### config.mk
export PLATFORM = asap7
export DESIGN_NAME = branch_ctrl
export DESIGN_NICKNAME = d
export VERILOG_FILES = /design/src/rtl/mips_pkg.sv /design/src/rtl/sat_counter.sv /design/src/rtl/branch_ctrl.sv
export SDC_FILE = /design/constraint.sdc
export NUM_CORES = 1
export LEC_CHECK = 0
export ABC_AREA = 1
export BUFFER_PORTS_ARGS = -buffer_cell BUFx4_ASAP7_75t_R
export CAP_MARGIN = 20
export CORE_UTILIZATION = 23
export CORNER = WC
export DETAILED_ROUTE_END_ITERATION = 10
export PLACE_DENSITY_LB_ADDON = 0.3
export SLEW_MARGIN = 20
export SYNTH_ARGS = -nofsm -noshare
export SYNTH_HDL_FRONTEND = slang
export SYNTH_HIERARCHICAL = 1
export SYNTH_MINIMUM_KEEP_SIZE = 0
export SYNTH_SLANG_ARGS = --single-unit
### constraint.sdc
# times in ps, capacitances in fF
create_clock -name clk -period 800 [get_ports clk]
set_clock_uncertainty 20 [all_clocks]
set_input_delay 40 -clock clk [delete_from_list [all_inputs] [get_ports clk]]
set_output_delay 40 -clock clk [all_outputs]
set_load 2 [all_outputs]
### src/rtl/mips_pkg.sv
// Shared MIPS encoding constants, instruction field positions and the redirect FSM encoding.
package mips_pkg;

  localparam logic [5:0] OP_J   = 6'h02;
  localparam logic [5:0] OP_JAL = 6'h03;
  localparam logic [5:0] OP_BEQ = 6'h04;
  localparam logic [5:0] OP_BNE = 6'h05;

  localparam int OPC_HI = 31;
  localparam int OPC_LO = 26;
  localparam int IMM_W  = 16;
  localparam int TGT_W  = 26;

  localparam logic [0:0] ST_RUN   = 1'b0;
  localparam logic [0:0] ST_FLUSH = 1'b1;

  // Word-aligned, sign-extended branch displacement in bytes.
  function automatic logic [31:0] branch_offset(input logic [31:0] instr);
    return {{(32 - IMM_W - 2){instr[IMM_W-1]}}, instr[IMM_W-1:0], 2'b00};
  endfunction

endpackage

### src/rtl/sat_counter.sv
// Event counter that sticks at all-ones instead of wrapping.
module sat_counter #(
  parameter int W = 16
) (
  input  logic         clk,
  input  logic         rst,
  input  logic         inc,
  output logic [W-1:0] cnt
);

  logic [W-1:0] cnt_q;
  logic [W-1:0] cnt_d;

  always_comb begin
    cnt_d = cnt_q;
    if (inc && (cnt_q != '1)) cnt_d = cnt_q + W'(1);
  end

  always_ff @(posedge clk) begin
    if (rst) cnt_q <= '0;
    else     cnt_q <= cnt_d;
  end

  assign cnt = cnt_q;

endmodule

### src/rtl/branch_ctrl.sv
// PC redirect producer: decodes J/JAL/BEQ/BNE, registers one-cycle redirect pulses to the PC,
// squashes wrong-path fetches after a taken redirect and keeps branch statistics.
module branch_ctrl
  import mips_pkg::*;
#(
  parameter int FLUSH_CYCLES = 2,
  parameter int CNT_W        = 16
) (
  input  logic             clk,
  input  logic             rst,
  input  logic             instr_valid,
  input  logic [31:0]      instr,
  input  logic [31:0]      instr_pc,
  input  logic [31:0]      rs_data,
  input  logic [31:0]      rt_data,
  output logic             zeroflag,
  output logic             jmpFlag,
  output logic             branchFlag,
  output logic [31:0]      jmpAddress,
  output logic [31:0]      branchOffset,
  output logic             squash,
  output logic [CNT_W-1:0] branch_cnt,
  output logic [CNT_W-1:0] taken_cnt
);

  localparam int FC_W = (FLUSH_CYCLES < 2) ? 1 : $clog2(FLUSH_CYCLES + 1);
  localparam logic [FC_W-1:0] FLUSH_LOAD = FC_W'(FLUSH_CYCLES);

  // Handshake: instr_valid qualifies instr/instr_pc/rs_data/rt_data for one cycle; there is no
  // back-pressure, an instruction offered while the FSM is flushing is simply dropped.
  logic [5:0]      opcode;
  logic            is_jump;
  logic            is_branch;
  logic            take_branch;
  logic            accept;
  logic            redirect;
  logic [31:0]     pc_plus4;

  logic [0:0]      state_q, state_d;
  logic [FC_W-1:0] flush_cnt_q, flush_cnt_d;
  logic            zeroflag_q, zeroflag_d;
  logic            jmp_flag_q, jmp_flag_d;
  logic            branch_flag_q, branch_flag_d;
  logic [31:0]     jmp_address_q, jmp_address_d;
  logic [31:0]     branch_offset_q, branch_offset_d;

  assign opcode      = instr[OPC_HI:OPC_LO];
  assign is_jump     = (opcode == OP_J) || (opcode == OP_JAL);
  assign is_branch   = (opcode == OP_BEQ) || (opcode == OP_BNE);
  assign take_branch = (opcode == OP_BEQ) ? (rs_data == rt_data) : (rs_data != rt_data);
  assign accept      = instr_valid && (state_q == ST_RUN);
  assign redirect    = accept && (is_jump || (is_branch && take_branch));
  assign pc_plus4    = instr_pc + 32'd4;

  always_comb begin
    zeroflag_d      = 1'b1;
    jmp_flag_d      = 1'b0;
    branch_flag_d   = 1'b0;
    jmp_address_d   = '0;
    branch_offset_d = '0;
    if (accept && is_jump) begin
      jmp_flag_d    = 1'b1;
      jmp_address_d = {pc_plus4[31:28], instr[TGT_W-1:0], 2'b00};
    end else if (accept && is_branch) begin
      branch_flag_d   = 1'b1;
      zeroflag_d      = ~take_branch;
      branch_offset_d = branch_offset(instr);
    end
  end

  // The counter is loaded with the squash length and leaves FLUSH on the edge where it reads 1.
  always_comb begin
    state_d     = state_q;
    flush_cnt_d = flush_cnt_q;
    case (state_q)
      ST_RUN: begin
        if (redirect && (FLUSH_CYCLES > 0)) begin
          state_d     = ST_FLUSH;
          flush_cnt_d = FLUSH_LOAD;
        end
      end
      default: begin
        flush_cnt_d = flush_cnt_q - FC_W'(1);
        if (flush_cnt_q == FC_W'(1)) state_d = ST_RUN;
      end
    endcase
  end

  always_ff @(posedge clk) begin
    if (rst) begin
      state_q         <= ST_RUN;
      flush_cnt_q     <= '0;
      zeroflag_q      <= 1'b1;
      jmp_flag_q      <= 1'b0;
      branch_flag_q   <= 1'b0;
      jmp_address_q   <= '0;
      branch_offset_q <= '0;
    end else begin
      state_q         <= state_d;
      flush_cnt_q     <= flush_cnt_d;
      zeroflag_q      <= zeroflag_d;
      jmp_flag_q      <= jmp_flag_d;
      branch_flag_q   <= branch_flag_d;
      jmp_address_q   <= jmp_address_d;
      branch_offset_q <= branch_offset_d;
    end
  end

  sat_counter #(.W(CNT_W)) u_branch_cnt (
    .clk (clk),
    .rst (rst),
    .inc (accept && is_branch),
    .cnt (branch_cnt)
  );

  sat_counter #(.W(CNT_W)) u_taken_cnt (
    .clk (clk),
    .rst (rst),
    .inc (redirect),
    .cnt (taken_cnt)
  );

  assign zeroflag     = zeroflag_q;
  assign jmpFlag      = jmp_flag_q;
  assign branchFlag   = branch_flag_q;
  assign jmpAddress   = jmp_address_q;
  assign branchOffset = branch_offset_q;
  assign squash       = (state_q == ST_FLUSH);

endmodule

**Word-level counts from Yosys, hierarchy flattened**

Index checks and enable logic that the tools add are counted.

- Multiplexer cells: 8
- Equality and inequality tests: 9
- Reductions and logical operators: 14
- $add $sub $neg: 4
- Bitwise operators: 4

Operators with widths:

| kind | count |
|---|---|
| adder 16 x 1 -> 16 bit (second input constant) | 2 |
| adder 32 x 3 -> 32 bit (second input constant) | 1 |
| equality test 32 bit | 1 |
| != test 16 bit (second input constant) | 2 |
| != test 32 bit | 1 |
| equality test 6 x 2 -> 1 bit (second input constant) | 2 |
| equality test 6 x 3 -> 1 bit (second input constant) | 2 |
| logical AND 1 bit | 7 |
| two-way mux 1 bit | 6 |
| two-way mux 2 bit | 2 |
| inverter 1 bit | 4 |
| OR reduction 2 bit | 2 |
| logical OR 1 bit | 3 |
| OR reduction 3 bit | 1 |
| equality test 2 x 1 -> 1 bit (second input constant) | 1 |
| nonzero test 2 bit | 1 |
| subtractor 2 x 1 -> 2 bit (second input constant) | 1 |

- Flip-flop bits (word level): 88
- Input port bits: 131
- Word-level logic and storage cells: 50

**Longest topological paths before layout**

- Depth in word-level cells: 7
- Gate-level depth with buffers: 16

**By module**

The synthesis kept the hierarchy.

By module, submodules not included:

| module | cells each | seq. area each (um^2) | instances | area each (um^2) |
|---|---|---|---|---|
| branch_ctrl | 348 | 15.163 | 1 | 43.886 |
| sat_counter | 143 | 4.666 | 2 | 16.607 |

**Worst setup path before layout**

Ideal clock, no wire load.

- Path type: register to register
- From: register state_q (netlist: squash)
- To: register u_taken_cnt.cnt_q[1] (netlist: u_taken_cnt/cnt[1])
- Arrival time: 483.9 ps
- Buffers on the path: 1
- Stages on the path, launching flop included: 11
- Data required time: 752.5 ps
- Setup slack: 268.6 ps
- Cells stage by stage: DFFHQNx1 -> INVx2 -> OR4x2 -> AOI21x1 -> NOR2x1 -> INVx1 -> INVx1 -> AOI21x1 -> BUFx6f -> AO21x1 -> AND2x4

- Cells in the longest elaborated chain, start to end: 4

Ends and longest elaborated chain:

| what | RTL line | text |
|---|---|---|
| start, declared | branch_ctrl.sv:39 | `logic [0:0] state_q, state_d;` |
| start signal, assigned | branch_ctrl.sv:99 | `state_q <= state_d;` |
| inverter 1 bit | - |  |
| logical AND 1 bit | branch_ctrl.sv:51 | `assign accept = instr_valid && (state_q == ST_RUN);` |
| logical AND 1 bit | branch_ctrl.sv:52 | `assign redirect = accept && (is_jump \|\| (is_branch && take_branch));` |
| named net redirect | branch_ctrl.sv:36 | `logic redirect;` |
| logical AND 1 bit | sat_counter.sv:16 | `if (inc && (cnt_q != '1)) cnt_d = cnt_q + W'(1);` |
| end signal, assigned | sat_counter.sv:21 | `else cnt_q <= cnt_d;` |
| end, declared | sat_counter.sv:11 | `logic [W-1:0] cnt_q;` |

The timed path passes the listed nets, and every way through them passes these cells.
A chain may end at the register's enable or synchronous reset.

**Worst setup path after layout**

- From: register state_q (netlist: squash)
- To: register u_taken_cnt.cnt_q[9] (netlist: u_taken_cnt/cnt[9])

The elaborated chain is that of the path after synthesis.

==> reports/metrics.json <==
{
  "routed-wl-m4_um": 229,
  "whs_endpoint": "zeroflag$_SDFF_PP1_",
  "worst_path_most_repeated_cell": "AOI21x1_ASAP7_75t_R",
  "cts_clock_pin_slew_for_the_worst_setup_and_hold_paths_ps": 38,
  "timing.critical_path.cells": "INVx2, OR4x2, AOI21x1, NOR2x1, INVx1, INVx1, AOI21x1, BUFx2, OAI21x1, AOI21x1",
  "die_w_um": 20.3,
  "worst-r2r-setup-slack_ps": 171,
  "synth-seq-area-share_pct": 31.8,
  "grt_max_degree": 28,
  "report.final.setup_viol": 0,
  "critical_path.max_stage_delay_ps": 106,
  "final_hold_viol_count": 0,
  "timing.fmax_ghz": 1.59,
  "highest-signal-layer": "M5",
  "worst_ir_drop_vdd_mv": 0.616,
  "drc": 0,
  "syn_area_um2": 77.1,
  "tritoncts": "built",
  "cts.htree.levels": 3,
  "outcome": "finished, final reports clean",
  "grt_overflow": 0,
  "synth.ff_latch_count": 84,
  "setup_repair_after_global_routing_missed_its_margin": "no",
  "m2Wirelength_um": 702,
  "grt_first_pass_wirelength_mm": 2.67,
  "drt-initial-drc-count": 46,
  "drv_cap": 0,
  "critical_path_class": "reg -> reg",
  "via_per_inst": 5.14,
  "endpoint_kind": "flop",
  "core_area_um2": 330,
  "die_h_um": 20.3,
  "numPortBuffers": 224,
  "num_vias": 5388,
  "fillerInstances": 1561,
  "start_kind": "flop",
  "reg2reg_from": "squash$_SDFF_PP0_",
  "setup_slack_ps": 171,
  "routedWlPerCell_um": 1.60,
  "grt.total_usage_pct": 5.09,
  "syn_area_per_cell_um2": 0.122,
  "yosysUniqueCellTypes": 24,
  "cts-buffers-inserted": 9,
  "power.leakage_nw": 1580,
  "clkSinkCount": 84,
  "dp_hpwl_mm": 1.42,
  "post_cts_resize_count": 0,
  "n_antenna_cell": 0,
  "multiInputGateArea_um2": 45.1,
  "critical_path_buf_inv_count": 4,
  "stdcell_count": 1048,
  "hp-class": "in -> reg",
  "final_common_cell": "BUFx4_ASAP7_75t_R",
  "wl_mm": 1.68,
  "timing.final.crit_share_pct": 78.6,
  "worstMarginPinSlew_ps": 191,
  "num_io_pins": 231,
  "worst_slew_margin_rel_pct": 40.4,
  "floorplan.rows": 67,
  "seqCellArea_um2": 24.5,
  "m3_wirelength_um": 664,
  "vias_in_the_first_global_route": 5482,
  "syn2layout_area_growth_pct": 40.0,
  "route.antenna.remaining_nets": 0,
  "worstSkewPairLatency_ps": 97,
  "finalMaxSlewViolations": 0,
  "timing.critical_path.max_delay_family": "buffers and inverters",
  "netlist_instances": 634,
  "yosys_warnings": 34,
  "hold_fix_buffers_cts": 64,
  "clk_root_buffer_cell": "BUFx4_ASAP7_75t_R",
  "detailedPlace.worstSlack_ps": 147,
  "timing.reg2reg.worst_path_depth": 10,
  "power_density_nw_per_um2": 1840,
  "timing.rr.end": "u_taken_cnt/cnt[9]$_SDFFE_PP0P_",
  "crit_required_ps": 854,
  "worstHoldStart": "instr[26]",
  "critPathSlowestCell": "DFFHQNx1_ASAP7_75t_R",
  "worst_ep_arrival_time_ps": 682,
  "commonest_cells_after_routing_fill_and_taps_aside": "BUFx4_ASAP7_75t_R, INVx1_ASAP7_75t_R, DFFHQNx1_ASAP7_75t_R",
  "cp_max_fo": 10,
  "drt_first_pass_iters": 2,
  "post-cts-setup-buffer-count": 0,
  "finalWorstPathRequiredPeriod_ps": 629,
  "hold_path_depth": 5,
  "layout.nets": 1041,
  "placed_cells": 969,
  "die_outline_area_um2": 412,
  "initial_utilization_pct": 23.4,
  "final_weighted_congestion_in_routability_driven_placement": 0.545,
  "drive_above_1_share_pct": 53.3,
  "clock_path_buffers": 2,
  "setup_total_negative_slack_ps": 0
}
-- worst reg2reg max path, stage delays in order (launching register included) --
cell                  delay, ps
DFFHQNx1_ASAP7_75t_R        106
INVx2_ASAP7_75t_R            34
OR4x2_ASAP7_75t_R            89
AOI21x1_ASAP7_75t_R          43
NOR2x1_ASAP7_75t_R           35
INVx1_ASAP7_75t_R            43
INVx1_ASAP7_75t_R            43
AOI21x1_ASAP7_75t_R          88
BUFx2_ASAP7_75t_R            68
OAI21x1_ASAP7_75t_R          21
AOI21x1_ASAP7_75t_R          19
-- power by group --
| part | leakage (nW) | switching [mW] | internal, mW |
|---|---|---|---|
| Combinational | 1340 | 0.0144 | 0.0271 |
| Clock | 25.8 | 0.0335 | 0.0241 |
| Sequential | 211 | 0.000198 | 0.0977 |
| Total | 1580 | 0.0481 | 0.149 |
-- state kept, by name, indices dropped and copies added (netlist names) --
register,count
branchFlag,1
branchOffset,16
flush_cnt_q,2
jmpAddress,30
jmpFlag,1
squash,1
u_branch_cnt/cnt,16
u_taken_cnt/cnt,16
zeroflag,1
-- how the worst max path moves through the flow --
stage	cells after the start	end	slack, ps	startpoint
3_3_place_gp	15	u_taken_cnt/cnt[9]$_SDFFE_PP0P_	142	rt_data[25]
2_1_floorplan	10	u_taken_cnt/cnt[1]$_SDFFE_PP0P_	269	squash$_SDFF_PP0_
6_report	10	u_taken_cnt/cnt[9]$_SDFFE_PP0P_	171	squash$_SDFF_PP0_
3_5_place_dp	15	u_taken_cnt/cnt[9]$_SDFFE_PP0P_	147	rt_data[25]
5_1_grt	10	u_taken_cnt/cnt[9]$_SDFFE_PP0P_	141	squash$_SDFF_PP0_
4_1_cts	10	u_taken_cnt/cnt[9]$_SDFFE_PP0P_	163	squash$_SDFF_PP0_
-- metal layers --
metal / vias to the layer above / track usage, %
M1: 2425 / -
M2: 2592 / 11.2
M3: 281 / 8.70
M4: 90 / 3.26
M5: 0 / 2.06
M6: 0 / 0
M7: - / 0
-- logic make-up after synthesis --
kind of cell / after synthesis / synth area share [%]
and+or+nand+nor: 268 / 33.7
buffers and inverters: 139 / 9.64
DFF: 84 / 31.8
AOI/OAI and AO/OA: 75 / 10.9
xor gates and xnor gates: 67 / 13.9
other: 1 / 0.0567
-- metrics by stage --
step / area (um2) / total power [mW] / hold WS [ps] / util (%)
floorplan: 77.2 / 0.124 / 11.3 / -
global placement: 102 / 0.141 / 65.6 / 30.8
detailed placement: 102 / 0.141 / 66.5 / 30.8
CTS: 108 / 0.201 / 3.64 / 32.7
global route: 108 / 0.206 / 0.202 / 32.7
finish: 108 / 0.199 / 8.85 / 32.7
-- cells in the mapped netlist --
cell type | number | share of area [%]
AND2x2_ASAP7_75t_R | 64 | 7.3
AND2x4_ASAP7_75t_R | 4 | 0.76
AND3x1_ASAP7_75t_R | 9 | 1.0
AND4x1_ASAP7_75t_R | 8 | 1.1
AO21x1_ASAP7_75t_R | 11 | 1.2
AOI21x1_ASAP7_75t_R | 36 | 5.4
BUFx2_ASAP7_75t_R | 23 | 2.2
BUFx6f_ASAP7_75t_R | 5 | 0.95
DFFHQNx1_ASAP7_75t_R | 84 | 32
INVx1_ASAP7_75t_R | 99 | 5.6
INVx2_ASAP7_75t_R | 12 | 0.91
NAND2x1_ASAP7_75t_R | 69 | 7.8
NAND2x2_ASAP7_75t_R | 8 | 1.5
NAND3x1_ASAP7_75t_R | 3 | 0.62
NOR2x1_ASAP7_75t_R | 72 | 8.2
NOR2x2_ASAP7_75t_R | 22 | 4.2
NOR3x1_ASAP7_75t_R | 3 | 0.62
OA21x2_ASAP7_75t_R | 4 | 0.53
OAI21x1_ASAP7_75t_R | 24 | 3.6
OR3x1_ASAP7_75t_R | 5 | 0.57
OR4x2_ASAP7_75t_R | 1 | 0.15
TIELOx1_ASAP7_75t_R | 1 | 0.057
XNOR2x2_ASAP7_75t_R | 32 | 6.7
XOR2x2_ASAP7_75t_R | 35 | 7.3
-- final cells by class --
cell class	instances	area share, %
inverters	111	4.66
clock inverters	3	0.230
tie cells	4	0.162
clock buffers	12	1.22
repair buffers	290	25.6
multi-input cells	410	41.8
flip-flops and latches	84	22.7
well taps	134	3.62
Power figures use the tool's default switching activity.
